<file path="src/rtl/sdram_pkg.sv">
// sdram_pkg: shared types for the SDRAM request arbiter and its queues.
package sdram_pkg;
   typedef enum logic [2:0] {CMD_NOP, CMD_ACT, CMD_RD, CMD_WR, CMD_PRE, CMD_REF, CMD_MRS} dram_cmd_t;
   typedef enum logic {IDLE, GAP} arb_state_t;
   typedef enum logic {GNT_WR, GNT_RD} grant_t;
endpackage

</file>
<file path="src/rtl/sdram_req_fifo.sv">
// sdram_req_fifo: power-of-two request queue; push is accepted while not full,
// pop is a strobe that is ignored when empty.
module sdram_req_fifo #(
   parameter int Width = 8,
   parameter int Depth = 4
) (
   input  logic             i_clk,
   input  logic             i_rst_n,
   input  logic             i_push_valid,
   input  logic [Width-1:0] i_push_data,
   input  logic             i_pop,
   output logic [Width-1:0] o_head,
   output logic             o_empty,
   output logic             o_full
);
   localparam int PtrW = $clog2(Depth);
   logic [Width-1:0] r_mem [Depth];
   logic [PtrW-1:0]  r_wr_ptr;
   logic [PtrW-1:0]  r_rd_ptr;
   logic [PtrW:0]    r_count;
   logic             w_push;
   logic             w_pop;
   assign o_full  = r_count == (PtrW+1)'(Depth);
   assign o_empty = r_count == '0;
   assign o_head  = r_mem[r_rd_ptr];
   assign w_push  = i_push_valid & ~o_full;
   assign w_pop   = i_pop & ~o_empty;
   always_ff @(posedge i_clk or negedge i_rst_n)
      if (!i_rst_n) begin
         r_wr_ptr <= '0;
         r_rd_ptr <= '0;
         r_count  <= '0;
      end else begin
         if (w_push) r_wr_ptr <= r_wr_ptr + PtrW'(1);
         if (w_pop) r_rd_ptr <= r_rd_ptr + PtrW'(1);
         r_count <= r_count + (PtrW+1)'(w_push) - (PtrW+1)'(w_pop);
      end
   always_ff @(posedge i_clk)
      if (w_push) r_mem[r_wr_ptr] <= i_push_data;
endmodule

</file>
<file path="src/rtl/sdram_req_arb.sv">
// sdram_req_arb: queues user writes/reads and issues them to the SDRAM controller with a
// minimum issue gap and in-order read return. Define SDRAM_ARB_RD_PRIO_EN for strict read priority.
module sdram_req_arb
   import sdram_pkg::*;
#(
   parameter int AddrWidth = 13,
   parameter int DataWidth = 16,
   parameter int FifoDepth = 4,
   parameter int IssueGap  = 8,
   parameter int RdLatency = 10
) (
   input  logic                 i_clk,
   input  logic                 i_rst_n,
   input  logic                 i_wr_valid,
   output logic                 o_wr_ready,
   input  logic [AddrWidth-1:0] i_wr_addr,
   input  logic [DataWidth-1:0] i_wr_data,
   input  logic                 i_rd_valid,
   output logic                 o_rd_ready,
   input  logic [AddrWidth-1:0] i_rd_addr,
   output logic                 o_rd_valid,
   output logic [DataWidth-1:0] o_rd_data,
   output logic                 o_ctrl_wr_req,
   output logic [AddrWidth-1:0] o_ctrl_wr_addr,
   output logic [DataWidth-1:0] o_ctrl_wr_data,
   output logic                 o_ctrl_rd_req,
   output logic [AddrWidth-1:0] o_ctrl_rd_addr,
   input  logic [DataWidth-1:0] i_ctrl_rd_data
);
   localparam int GapW = $clog2(IssueGap + 1);
   logic [AddrWidth+DataWidth-1:0] w_wr_head;
   logic [AddrWidth-1:0]           w_rd_head;
   logic                           w_wr_empty, w_wr_full, w_rd_empty, w_rd_full;
   logic                           w_issue, w_sel_rd;
   arb_state_t                     w_state;
   grant_t                         r_last;
   logic [GapW-1:0]                r_gap;
   logic [RdLatency-1:0]           r_trk;
   sdram_req_fifo #(.Width(AddrWidth + DataWidth), .Depth(FifoDepth)) u_wr_fifo (
      .i_clk        (i_clk),
      .i_rst_n      (i_rst_n),
      .i_push_valid (i_wr_valid),
      .i_push_data  ({i_wr_addr, i_wr_data}),
      .i_pop        (w_issue & ~w_sel_rd),
      .o_head       (w_wr_head),
      .o_empty      (w_wr_empty),
      .o_full       (w_wr_full)
   );
   sdram_req_fifo #(.Width(AddrWidth), .Depth(FifoDepth)) u_rd_fifo (
      .i_clk        (i_clk),
      .i_rst_n      (i_rst_n),
      .i_push_valid (i_rd_valid),
      .i_push_data  (i_rd_addr),
      .i_pop        (w_issue & w_sel_rd),
      .o_head       (w_rd_head),
      .o_empty      (w_rd_empty),
      .o_full       (w_rd_full)
   );
   // ready is forced low while reset is held so every output reads 0 in reset
   assign o_wr_ready = i_rst_n & ~w_wr_full;
   assign o_rd_ready = i_rst_n & ~w_rd_full;
   assign w_state    = r_gap == '0 ? IDLE : GAP;
   assign w_issue    = (w_state == IDLE) && !(w_wr_empty && w_rd_empty);
`ifdef SDRAM_ARB_RD_PRIO_EN
   assign w_sel_rd   = ~w_rd_empty;
`else
   assign w_sel_rd   = ~w_rd_empty & (w_wr_empty | (r_last == GNT_WR));
`endif
   always_ff @(posedge i_clk or negedge i_rst_n)
      if (!i_rst_n) begin
         r_gap          <= '0;
         r_last         <= GNT_RD;
         r_trk          <= '0;
         o_ctrl_wr_req  <= 1'b0;
         o_ctrl_rd_req  <= 1'b0;
         o_ctrl_wr_addr <= '0;
         o_ctrl_wr_data <= '0;
         o_ctrl_rd_addr <= '0;
         o_rd_valid     <= 1'b0;
         o_rd_data      <= '0;
      end else begin
         o_ctrl_wr_req <= w_issue & ~w_sel_rd;
         o_ctrl_rd_req <= w_issue & w_sel_rd;
         if (w_issue) begin
            r_gap  <= GapW'(IssueGap - 1);
            r_last <= w_sel_rd ? GNT_RD : GNT_WR;
         end else if (w_state == GAP) r_gap <= r_gap - GapW'(1);
         if (w_issue && !w_sel_rd) {o_ctrl_wr_addr, o_ctrl_wr_data} <= w_wr_head;
         if (w_issue && w_sel_rd) o_ctrl_rd_addr <= w_rd_head;
         // issued reads walk the tracker; the bit leaving it marks the data-valid cycle
         r_trk      <= RdLatency'({r_trk, o_ctrl_rd_req});
         o_rd_valid <= r_trk[RdLatency-1];
         if (r_trk[RdLatency-1]) o_rd_data <= i_ctrl_rd_data;
      end
endmodule

</file>
<file path="config.mk">
export PLATFORM = asap7
export DESIGN_NAME = sdram_req_arb
export DESIGN_NICKNAME = d
export VERILOG_FILES = /design/src/rtl/sdram_pkg.sv /design/src/rtl/sdram_req_fifo.sv /design/src/rtl/sdram_req_arb.sv
export SDC_FILE = /design/constraint.sdc
export NUM_CORES = 1
export LEC_CHECK = 0
export ABC_AREA = 1
export BUFFER_PORTS_ARGS = -buffer_cell BUFx2_ASAP7_75t_R
export CAP_MARGIN = 10
export CORE_ASPECT_RATIO = 2
export CORE_MARGIN = 1
export CORE_UTILIZATION = 35
export CORNER = BC
export CTS_BUF_LIST = BUFx16f_ASAP7_75t_R
export CTS_CLUSTER_DIAMETER = 30
export DETAILED_ROUTE_END_ITERATION = 6
export PLACE_DENSITY = 0.62
export SYNTH_ARGS = -nofsm -noshare
export SYNTH_HDL_FRONTEND = slang
export SYNTH_HIERARCHICAL = 1
export SYNTH_MINIMUM_KEEP_SIZE = 0
export SYNTH_SLANG_ARGS = --single-unit
</file>
<file path="constraint.sdc">
# times in ps, capacitances in fF
create_clock -name i_clk -period 322 [get_ports i_clk]
set_input_delay 16.1 -clock i_clk [delete_from_list [all_inputs] [get_ports i_clk]]
set_output_delay 16.1 -clock i_clk [all_outputs]
set_load 10 [all_outputs]
</file>
After elaboration in Yosys (flattened, before gate mapping)
Memories as Yosys holds them, arrays and structs flattened. A register that Yosys moved wholly into a read port is not among the register bits.
Index checks and enable logic that the tools add are counted.
{"block": "op_classes", "eq_ne": 3, "mux": 7, "n_bitwise": 16, "mul": 0, "n_addsub": 9, "div": 0, "n_reduce_logical": 11, "n_shift": 0, "order_cmp": 0}
{"cell": "1-bit bitwise AND", "count": 9}
{"cell": "2-bit by 1-bit adder with 2-bit output, second input constant", "count": 4}
{"cell": "4-bit two-way mux", "count": 2}
{"cell": "3-bit by 1-bit adder with 3-bit output", "count": 2}
{"cell": "3-bit == test, second input constant", "count": 2}
{"cell": "3-bit zero test", "count": 2}
{"cell": "1-bit inverter", "count": 6}
{"cell": "3-bit by 1-bit subtractor with 3-bit output", "count": 2}
{"cell": "1-bit two-way mux", "count": 5}
{"cell": "1-bit logical AND", "count": 4}
{"cell": "1-bit zero test", "count": 4}
{"cell": "4-bit zero test", "count": 1}
{"cell": "4-bit by 1-bit subtractor with 4-bit output, second input constant", "count": 1}
{"cell": "2-bit != test, second input constant", "count": 1}
{"cell": "1-bit OR", "count": 1}
{"block": "totals", "ram_bits": 168, "inputBits": 62, "reg_bits": 48, "latch_bits": 0, "mem_count": 2, "out_inout_bits": 63, "mem_bits_ro": 0, "word_cells": 61}
{"name": "u_wr_fifo.r_mem", "words": 4, "word_bits": 29, "read_ports": 1, "rd_ports_with_merged_regs": 1, "wr": 1, "line": "sdram_req_fifo.sv:17", "source": "logic [Width-1:0] r_mem [Depth];"}
{"name": "u_rd_fifo.r_mem", "words": 4, "word_bits": 13, "read_ports": 1, "rd_ports_with_merged_regs": 1, "wr": 1, "line": "sdram_req_fifo.sv:17"}

Longest topological paths before layout
Gate-level depths: netlist of run 1.
{"block": "logic_depth", "word_depth": 7, "depth_mapped": 13, "mapped_depth_nobuf": 12}

Modules after synthesis
Netlist of run 1, hierarchy kept.
{"mod": "sdram_req_fifo (u_wr_fifo)", "area_each_um2": 90.396, "instances": 1, "seq_area_each_um2": 36.479, "cells_per_inst": 736}
{"mod": "sdram_req_arb", "area_each_um2": 49.514, "instances": 1, "seq_area_each_um2": 28.810, "cells_per_inst": 334}
{"mod": "sdram_req_fifo (u_rd_fifo)", "area_each_um2": 44.804, "instances": 1, "seq_area_each_um2": 17.817, "cells_per_inst": 350}

Worst setup path after synthesis of run 1
No wires, ideal clock.
{"block": "synth_path", "kind": "reg-to-reg", "from": "register u_rd_fifo.r_count[1]", "to": "register u_rd_fifo.r_count[2]", "path_stages_with_launch": 14, "period_less_slack_ps": 295.8, "setup_ps": 14.7, "path_buffers": 1, "slack_ps": 26.2, "t_required_ps": 307.3, "arrival_ps": 281.2, "path_cell_list": "DFFASRHQNx1 > NAND2x2 > NOR2x1 > INVx1 > OAI21x1 > INVx1 > NAND2x2 > BUFx6f > INVx1 > OAI21x1 > XOR2x1 > AND2x2 > FAx1 > XOR2x2"}
{"block": "synth_via", "elab_chain_len": 7, "elab_cells_between_ends": 13, "cone_classes": "2 x add/sub; 1 x eq/ne; 6 x bitwise; 4 x reduce/logical"}
{"item": "from (decl)", "line": "sdram_req_fifo.sv:20", "source": "logic [PtrW:0] r_count;"}
{"item": "from (signal assigned)", "line": "sdram_req_fifo.sv:36", "source": "r_count <= r_count + (PtrW+1)'(w_push) - (PtrW+1)'(w_pop);"}
{"item": "3-bit zero test *", "line": "sdram_req_fifo.sv:24", "source": "assign o_empty = r_count == '0;"}
{"item": "named net w_rd_empty", "line": "sdram_req_arb.sv:33", "source": "logic w_wr_empty, w_wr_full, w_rd_empty, w_rd_full;"}
{"item": "1-bit logical AND", "line": "sdram_req_arb.sv:63", "source": "assign w_issue = (w_state == IDLE) && !(w_wr_empty && w_rd_empty);"}
{"item": "1-bit zero test", "line": "sdram_req_arb.sv:63"}
{"item": "1-bit logical AND", "line": "sdram_req_arb.sv:63"}
{"item": "1-bit bitwise AND", "line": "sdram_req_arb.sv:54", "source": ".i_pop (w_issue & w_sel_rd),"}
{"item": "1-bit bitwise AND *", "line": "sdram_req_fifo.sv:27", "source": "assign w_pop = i_pop & ~o_empty;"}
{"item": "3-bit by 1-bit subtractor with 3-bit output *", "line": "sdram_req_fifo.sv:36"}
Mark *: on every way through the listed nets, which the timed path passes. The rest lies on a longest branch.
A chain may end at the register's enable or synchronous reset.

Final worst setup path of run 1
Ends and elaborated chain as after synthesis.

==> impl_results.md, run 1 <==
* Crit start category: flop
* Wire length on M2 at 1.58 mm
* Slowest cell on crit path: DFFASRHQNx1
* Pin count of the biggest net entering global routing at 73
* Fin area at around 220 sq um
* Synth Warn # at 34
* Port Buffers at 124
* Clock root buffer: BUFx16f
* Syn Area/Cell at ~0.13 sq um
* Detail Route Antenna Nets at 0
* Cell Area, Synth at ~180 sq um
* Dominant cell type by area after synthesis: DFFHQNx1
* RePlAce Congestion at 0.524
* Clock-pin slew on the worst setup and hold paths at 20 ps
* Unique masters post-synth at 25
* Worst endpoint data arrival time at between 300 and 400 ps
* Final setup violation count at 0
* DRC viols at 0
* Leak at 102 nW
* CTS tree: built
* Via/cell ratio at around 6.2
* Ant diodes at 0
* Slowest cell delay on critical path at 58 ps
* HP Class: in -> reg
* Tcrit/Tclk final at 85.1%
* M3 wire length at 1.81 mm
* Core area at 525 sq um
* Worst slew margin at 36.0%
* Die Width at 18.2 um
* Clock Skews at 6.15 ps
* Crit path max-delay family: simple AND/OR/NAND/NOR gates
* First-pass GRT wire length at 5.89 mm
* Site row count at 120
* Status: finished, final reports clean
* RSZ-0062 raised after global routing: false
* Worst Tran Pin Value at 205 ps
* TritonCTS sink count at 258
* Critical-path cell list: NAND2x2, NOR2x1, INVx1, OAI21x1, INVx1, NAND2x2, INVx1, OAI21x1, XOR2x1, AND2x2, FAx1, XOR2x2
* Number of global-route vias before repair at about 11000
* WP data required at roughly 360 ps
* Vias at 12200
* Hold_ws at roughly 2.1 ps
* Initial Utilization at 35.2%
* Worst Setup Slack, final at 47.9 ps
* Final min period at 274 ps
* Crit Path Max Fanout at 4
* Total GRT Usage at under 10%
* Drt pass-1 iters at 3
* Syn-to-layout area delta at 16.7%
* Commonest non-fill, non-tap cells in the layout: OAI21x1, INVx1, BUFx2
* Die area at 629 sq um
* Setup TNS Final at 0 ps
* Clock Latency Late Sink at 57 ps
* Post-DP HPWL at approximately 2.3 mm
* Dpl cell area at 200 sq um
* Register area share after synthesis at between 40 and 50%
* Synth top area cells: DFFHQNx1, OAI21x1, DFFASRHQNx1
* Number of fill cells at 2617
* Final Hold Fails at 0
* Routed WL at 3.71 mm
* Register bit total from synthesis at 258
* Fraction of layout cells with a size suffix above 1 at about a fifth
* TritonCTS buffer count at 14
* Max Cap Viol at 0
* Peak VDD IR at around 17 mV
* Setup crit end kind: flop
* Clk buf depth at 3
* Crit path buffers/inverters at 3
* GRT Residual Overflow at 0
* Post-CTS setup buffer count at 0
* M4 Wirelength at 255 um
* Final net count at 1789
* Routed wire per std cell at 1.88 um
* Most common cell after layout, fill and taps aside: OAI21x1
* Kind of critical path: reg -> reg
* 1st-iter DRT viols at 134
* H-tree levels at 1
* Boundary pin count at about 130
* Cell mode on critical path: INVx1
* Cell Pwr Density at roughly 34000 nW/um^2
* Pwr Total at 7.30 mW
* Post-Syn Instances at 1420
* Max Transition Viols Final at 0
* Max Clk Rate at 3650 MHz
* Die Ht at 34.5 um
* Pre-CTS setup slack at between 40 and 50 ps
* Area share of the largest cell type after synthesis at 26.5%
cells in the mapped netlist:
cell,number
BUFx3,21
OR2x2,1
AOI21x1,43
BUFx2,56
DFFASRHQNx1,90
DFFHQNx1,168
NAND2x1,57
NAND3x1,1
AND2x2,4
AO21x1,184
BUFx6f,11
XOR2x1,2
INVx3,1
TIEHIx1,3
OA21x2,1
OAI21x1,342
INVx2,2
NAND2x2,8
BUFx4f,2
NOR3x1,1
INVx1,303
NOR2x1,99
XOR2x2,15
NOR2x2,3
FAx1,2
layout make-up:
cell class | instances | area [sq um] | share of cell area (%)
sequential | 258 | 83.1 | 38.6
multi-input combinational | 763 | 80.3 | 37.2
timing repair buffer | 292 | 22.1 | 10.2
inverter | 306 | 13.4 | 6.24
tap | 240 | 7.00 | 3.25
clock buffer | 15 | 4.81 | 2.23
tie | 90 | 3.94 | 1.83
clock inverter | 9 | 0.860 | 0.399
routing by layer:
layer / GRT usage (%) / share of wire, % / up-vias
M7: 0 / 0 / -
M6: 0 / 0 / 0
M5: 1.08 / 1.5 / 0
M4: 1.28 / 6.9 / 45
M3: 14.5 / 49 / 440
M2: 17.6 / 43 / 6733
M1: - / - / 4951
tightest hold or removal path, cell delays in order:
cell     delay (ps)
BUFx2            10
BUFx2            12
BUFx2            12
INVx1            15
OAI21x1           8
final timing paths:
kind,from,depth (start not counted),slack (ps),to
min in group asynchronous,i_rst_n,4,5,o_ctrl_rd_addr[8]
hold reg to reg,r_trk[3],1,30,r_trk[4]
hold / removal,i_rd_addr[9],5,2,u_rd_fifo/r_mem[2][9]
max in group asynchronous,i_rst_n,4,257,r_last
setup / recovery,u_rd_fifo/r_count[1],12,48,u_rd_fifo/r_count[2]
setup reg to reg,u_rd_fifo/r_count[1],12,48,u_rd_fifo/r_count[2]
flip-flops by register name, summed over array words and instances, names as in the netlist:
name                cells
u_wr_fifo/r_rd_ptr      2
o_ctrl_wr_data         16
u_wr_fifo/r_count       3
o_rd_valid              1
u_wr_fifo/r_wr_ptr      2
o_ctrl_rd_req           1
o_ctrl_wr_addr         13
o_ctrl_rd_addr         13
u_rd_fifo/r_count       3
r_last                  1
u_rd_fifo/r_mem        52
r_gap                   4
o_rd_data              16
u_rd_fifo/r_wr_ptr      2
o_ctrl_wr_req           1
u_wr_fifo/r_mem       116
r_trk                  10
u_rd_fifo/r_rd_ptr      2
where the power goes:
group          internal [mW]  total, mW  switching (mW)
registers               2.20       2.55           0.346
logic                   1.38       3.87            2.49
clock network          0.440      0.876           0.436
cell families after synthesis:
kind of cell    count (synthesis)  synth area share, %
simple gates                  174                 8.67
xor+xnor                       17                 1.49
other cells                     3               0.0710
buf+inv                       396                 11.5
fa+ha+maj                       2                0.221
compound gates                570                 33.1
flops                         258                 45.0
repair_timing:
item                      4_1_cts  5_1_grt
hold endpoints to repair      203        0
hold buffers                  137        0
resized for setup               0        0
metrics by stage:
| step | std cells | util [%] |
|---|---|---|
| after floorplan | 1507 | - |
| after global placement | 1812 | 38.1 |
| after detailed placement | 1812 | 38.1 |
| after CTS | 1973 | 41.1 |
| after global routing | 1973 | 41.1 |
| final | 1973 | 41.1 |
(Power assumes the default switching activity.)
==> run 2, diff against run 1 <==
==> constraint.sdc (replaced) <==
# times in ps, capacitances in fF
create_clock -name i_clk -period 322 [get_ports i_clk]
set_input_delay 64.4 -clock i_clk [delete_from_list [all_inputs] [get_ports i_clk]]
set_output_delay 64.4 -clock i_clk [all_outputs]
set_load 10 [all_outputs]
==> run 2 against run 1 <==
  * Combinational power fell by 2%
  * Sequential share of layout area increased by 2.0 points
  * Global-route usage is 0.18 points lower
  * Clock power is 2% lower
  * Total power fell by 1.6%
  * Highest routed layer unchanged
==> impl_results.md, run 2 (synthesized netlist as in run 1, its figures left out) <==
* Worst slew margin at 12.2%
* Dpl cell area at approximately 200 sq um
* WHS Endpoint: o_rd_data[15]
* WP data required at 372 ps
* Core area at 525 sq um
* RSZ-0062 raised after global routing: false
* Worst Tran Pin Value at 281 ps
* Crit Path Max Fanout at 105
* Hold Path Depth at 2
* Setup crit end kind: flop
* Clock Latency Late Sink at 56 ps
* Tcrit/Tclk final at around 88%
* Max Clk Rate at 3530 MHz
* GR peak layer: M2
* Vias at 11600
* Total GRT Usage at 6.91%
* Crit path buffers/inverters at 1
* Biggest register: u_wr_fifo/r_mem
* M2 Track Usage GR at 17.8%
* Critical-path cell list: NAND2x2, OAI21x1, BUFx6f, OAI21x1, OAI21x1
* GRT Residual Overflow at 0
* CTS tree: built
* Max FFs per register at 116
* Post-cts sizing count at 0
* Final min period at 283 ps
* Cell count along the critical path at 5
* Reg2reg end: u_wr_fifo/r_mem[0][26]
* Pin count of the biggest net entering global routing at 106
* Most common cell after layout, fill and taps aside: OAI21x1
* Cell mode on critical path: OAI21x1
* Routed wire per std cell at 1.98 um
* Setup TNS Final at 0 ps
* Die Width at 18.2 um
* Detail Route Antenna Nets at 0
* Kind of critical path: reg -> reg
* Hold path startpoint: i_ctrl_rd_data[15]
* Leak at 96.1 nW
* Syn-to-layout area delta at 11.0%
* Final setup violation count at 0
* Drt pass-1 iters at 4
* Final Hold Fails at 0
* RePlAce Congestion at 0.526
* Fraction of layout cells with a size suffix above 1 at 12.7%
* Crit path max-delay family: compound AO/OA/AOI/OAI gates
* 1st-iter DRT viols at approximately 180
* Routed WL at 3.63 mm
* Clock Skews at around 6 ps
* Post-CTS setup buffer count at 0
* Commonest non-fill, non-tap cells in the layout: OAI21x1, INVx1, AO21x1
* Post-DP HPWL at 2.30 mm
* GR Util M4 at under 10%
* Site row count at 120
* Port Buffers at 124
* Register area at between 80 and 90 sq um
* TritonCTS buffer count at 14
* Clock root buffer: BUFx16f
* Slowest cell on crit path: DFFASRHQNx1
* Slowest cell delay on critical path at around 58 ps
* Biggest registers after layout: u_wr_fifo/r_mem (116), u_rd_fifo/r_mem (52)
* Status: finished, final reports clean
* Final net count at around 1600
* Worst endpoint data arrival time at 334 ps
* Max Cap Viol at 0
* Max Transition Viols Final at 0
* TritonCTS sink count at 258
* Ant diodes at 0
* First-pass GRT wire length at 5.72 mm
* Number of global-route vias before repair at 10700
* Hold Buf Count CTS at 0
* Clk buf depth at 3
* Crit start category: flop
* Clock-pin slew on the worst setup and hold paths at 15 ps
* Area of the multi-input gates at 80.3 sq um
* R2r startpoint: u_wr_fifo/r_count[1]
* Fin area at between 200 and 250 sq um
* DRC viols at 0
* Reg2Reg Setup Slack at 39 ps
* H-tree levels at 1
* Peak VDD IR at 15.7 mV
* R2R cell count at 5
* Via/cell ratio at 6.36
* Cell Pwr Density at 35000 nW/um^2
* M3 Use GR at 13.4%
* Die Ht at 34.5 um
* Number of fill cells at roughly 2700
* Initial Utilization at a little over a third
* Boundary pin count at 125
* HP Class: in -> reg
* Die area at 629 sq um
-- run 2: cell count changes in the layout (fill, tap and decap cells not counted), sizes merged --
cell / change
BUF: -142
-- run 2: area by class of cell --
type | instances | area share, %
Sequential cell | 258 | 40.5
Tap cell | 240 | 3.41
Tie cell | 90 | 1.92
Clock inverter | 9 | 0.334
Inverter | 306 | 6.55
Timing Repair Buffer | 150 | 5.77
Multi-Input combinational cell | 763 | 39.1
Clock buffer | 15 | 2.35
-- run 2: per-layer routing --
layer / routed length [um] / vias to the layer above
M2: 1610 / 6499
M5: 54 / 0
M7: 0 / -
M3: 1710 / 441
M4: 253 / 42
M6: 0 / 0
M1: - / 4667
-- run 2: through the flow --
stage                     instances  hold slack [ps]  worst slack [ps]  power [mW]  util (%)
after floorplan                1507             30.8              26.2        5.94         -
after CTS                      1831             17.7              48.7        7.23      39.1
after global placement         1807             31.2              51.6        6.37      38.0
final                          1831             20.7              38.6        7.18      39.1
after global routing           1831             16.4              39.7        7.45      39.1
after detailed placement       1807             31.5              50.5        6.39      38.0
-- run 2: worst max-delay path by stage --
stage | from | to | slack (ps)
detailed placement | u_rd_fifo/r_count[1] | u_rd_fifo/r_count[2] | 50
CTS | u_rd_fifo/r_count[1] | u_rd_fifo/r_count[2] | 49
floorplan | u_rd_fifo/r_count[1] | u_rd_fifo/r_count[2] | 26
global placement | u_rd_fifo/r_count[1] | u_rd_fifo/r_count[2] | 52
global route | u_rd_fifo/r_count[1] | u_rd_fifo/r_count[2] | 40
finish | u_wr_fifo/r_count[1] | u_wr_fifo/r_mem[0][26] | 39
-- run 2: worst register-to-register path, stage by stage (launching register included) --
cell	delay, ps
DFFASRHQNx1	58
NAND2x2	24
OAI21x1	25
BUFx6f	47
OAI21x1	115
OAI21x1	12
-- run 2: power breakdown --
| group | switching, mW | internal, mW |
|---|---|---|
| Sequential | 0.336 | 2.21 |
| Combinational | 2.47 | 1.31 |
| Clock | 0.423 | 0.435 |
| Total | 3.23 | 3.95 |
==> run 3, diff against run 2 <==
- CTS_BUF_LIST: BUFx16f_ASAP7_75t_R -> default
==> run 3 against run 2 <==
  * Global-route usage about the same
  * Clock power about the same
  * First-iteration DRC count down 7.1%
  * Largest power group unchanged
  * Clock-buffer cell count up 8
  * Fmax up 0.75%
  * Critical path depth unchanged
  * Design area about the same
  * Clock skew up 0.91 ps
  * Sequential share of layout area about the same
==> impl_results.md, run 3 (synthesized netlist as in run 1, its figures left out) <==
* Status: finished, final reports clean
* Final Hold Fails at 0
* Post-CTS setup buffer count at 0
* Max Clk Rate at 3550 MHz
* M4 Wirelength at 238 um
* Drt pass-1 iters at 4
* Biggest registers after layout: u_wr_fifo/r_mem (116), u_rd_fifo/r_mem (52)
* H-tree levels at 1
* Core area at 525 sq um
* Tcrit/Tclk final at 87.4%
* Setup TNS Final at 0 ps
* Dpl cell area at 200 sq um
* Total GRT Usage at 6.91%
* TritonCTS buffer count at 14
* DR top layer: M5
* Port Buffers at 124
* Die Ht at around 34 um
* Final net count at 1647
* Syn-to-layout area delta at 11.1%
* M3 wire length at about 1.7 mm
* Pre-CTS setup slack at 50.5 ps
* Max Transition Viols Final at 0
* Worst slew margin at 13.8%
* Clock Skews at 6.85 ps
* Post-cts sizing count at 0
* CP Launch Point: u_wr_fifo/r_count[1]
* First-pass GRT wire length at ~5.7 mm
* Hold Buf Count CTS at 0
* Worst endpoint data arrival time at 340 ps
* Crit Path Max Fanout at roughly 110
* Clock-pin slew on the worst setup and hold paths at 18 ps
* Commonest non-fill, non-tap cells in the layout: OAI21x1, INVx1, AO21x1
* Die Width at 18.2 um
* WP data required at 381 ps
* HP Class: in -> reg
* Initial Utilization at a little over a third
* Post-DP HPWL at 2.30 mm
* Ant diodes at 0
* Boundary pin count at 125
* Hold path startpoint: i_ctrl_rd_data[15]
* Final setup violation count at 0
* Routed WL at 3.64 mm
* Vias at 11700
* Final min period at 281 ps
* Leak at 96.1 nW
* Pin count of the biggest net entering global routing at ~110
* Max Cap Viol at 0
* Cell Pwr Density at between 30000 and 40000 nW/um^2
* CTS tree: built
* Number of global-route vias before repair at 10700
* RePlAce Congestion at about 0.53
* Fin area at 205 sq um
* Die area at about 630 sq um
* Fraction of layout cells with a size suffix above 1 at 13.1%
* GRT Residual Overflow at 0
* Worst Tran Pin Value at between 200 and 300 ps
* Most common cell after layout, fill and taps aside: OAI21x1
* Site row count at 120
* Peak VDD IR at 15.5 mV
* Worst Setup Slack, final at slightly above 40 ps
* Kind of critical path: reg -> reg
* RSZ-0062 raised after global routing: false
* 1st-iter DRT viols at 169
* DRC viols at 0
* Clk buf depth at 3
* Routed wire per std cell at 1.99 um
* Setup crit end kind: flop
* Clock root buffer: BUFx8
* Max FFs per register at 116
* Via/cell ratio at 6.39
* TritonCTS sink count at 258
* Clock Latency Late Sink at 65 ps
* Biggest register: u_wr_fifo/r_mem
* R2r startpoint: u_wr_fifo/r_count[1]
* Crit start category: flop
* Detail Route Antenna Nets at 0
* Wire length on M2 at around 1.6 mm
==> run 3: cell count changes in the layout (fill, tap and decap cells not counted), sizes merged <==
cell and delta:
INV -8, BUF +8
==> run 3: power by group <==
group / switching [mW] / total [mW] / internal, mW
registers: 0.336 / 2.54 / 2.20
logic: 2.47 / 3.78 / 1.31
clock network: 0.417 / 0.856 / 0.439
total: 3.22 / 7.18 / 3.95
==> run 3: worst paths after layout <==
check	end	slack, ps	depth (start not counted)
worst max-delay path	u_wr_fifo/r_mem[0][26]	41	5
worst min register to register	r_trk[1]	27	1
min in group asynchronous	o_ctrl_rd_addr[11]	18	2
worst min-delay path	o_rd_data[15]	10	2
worst max register to register	u_wr_fifo/r_mem[0][26]	41	5
max in group asynchronous	r_last	215	2
==> run 3: critical path: stages (launching register included) <==
cell and delay [ps]:
DFFASRHQNx1 58, NAND2x2 23, OAI21x1 25, BUFx6f 44, OAI21x1 35, OAI21x1 12
==> run 3: cell type report <==
| cell class | instances | area [sq um] |
|---|---|---|
| Clock buffer | 23 | 5.21 |
| Timing Repair Buffer | 150 | 11.8 |
| Inverter | 306 | 13.4 |
| Fill cell | 2656 | 320 |
| Tie cell | 90 | 3.94 |
| Tap cell | 240 | 7.00 |
| Sequential cell | 258 | 83.1 |
| Clock inverter | 1 | 0.321 |
| Multi-Input combinational cell | 763 | 80.3 |
==> run 3: routing by layer <==
metal,track usage [%],up-vias
M1,-,4667
M2,17.9,6579
M3,13.4,411
M4,1.35,41
M5,1.10,0
M6,0,0
M7,0,-
==> run 3: per-stage QoR <==
stage | utilization [%] | power, mW | std cells | hold slack [ps]
after floorplan | - | 5.94 | 1507 | 30.8
after global routing | 39.1 | 7.44 | 1831 | 5.62
after detailed placement | 38.0 | 6.39 | 1807 | 31.5
after global placement | 38.0 | 6.37 | 1807 | 31.2
final | 39.1 | 7.18 | 1831 | 10.1
after CTS | 39.1 | 7.23 | 1831 | 10.2
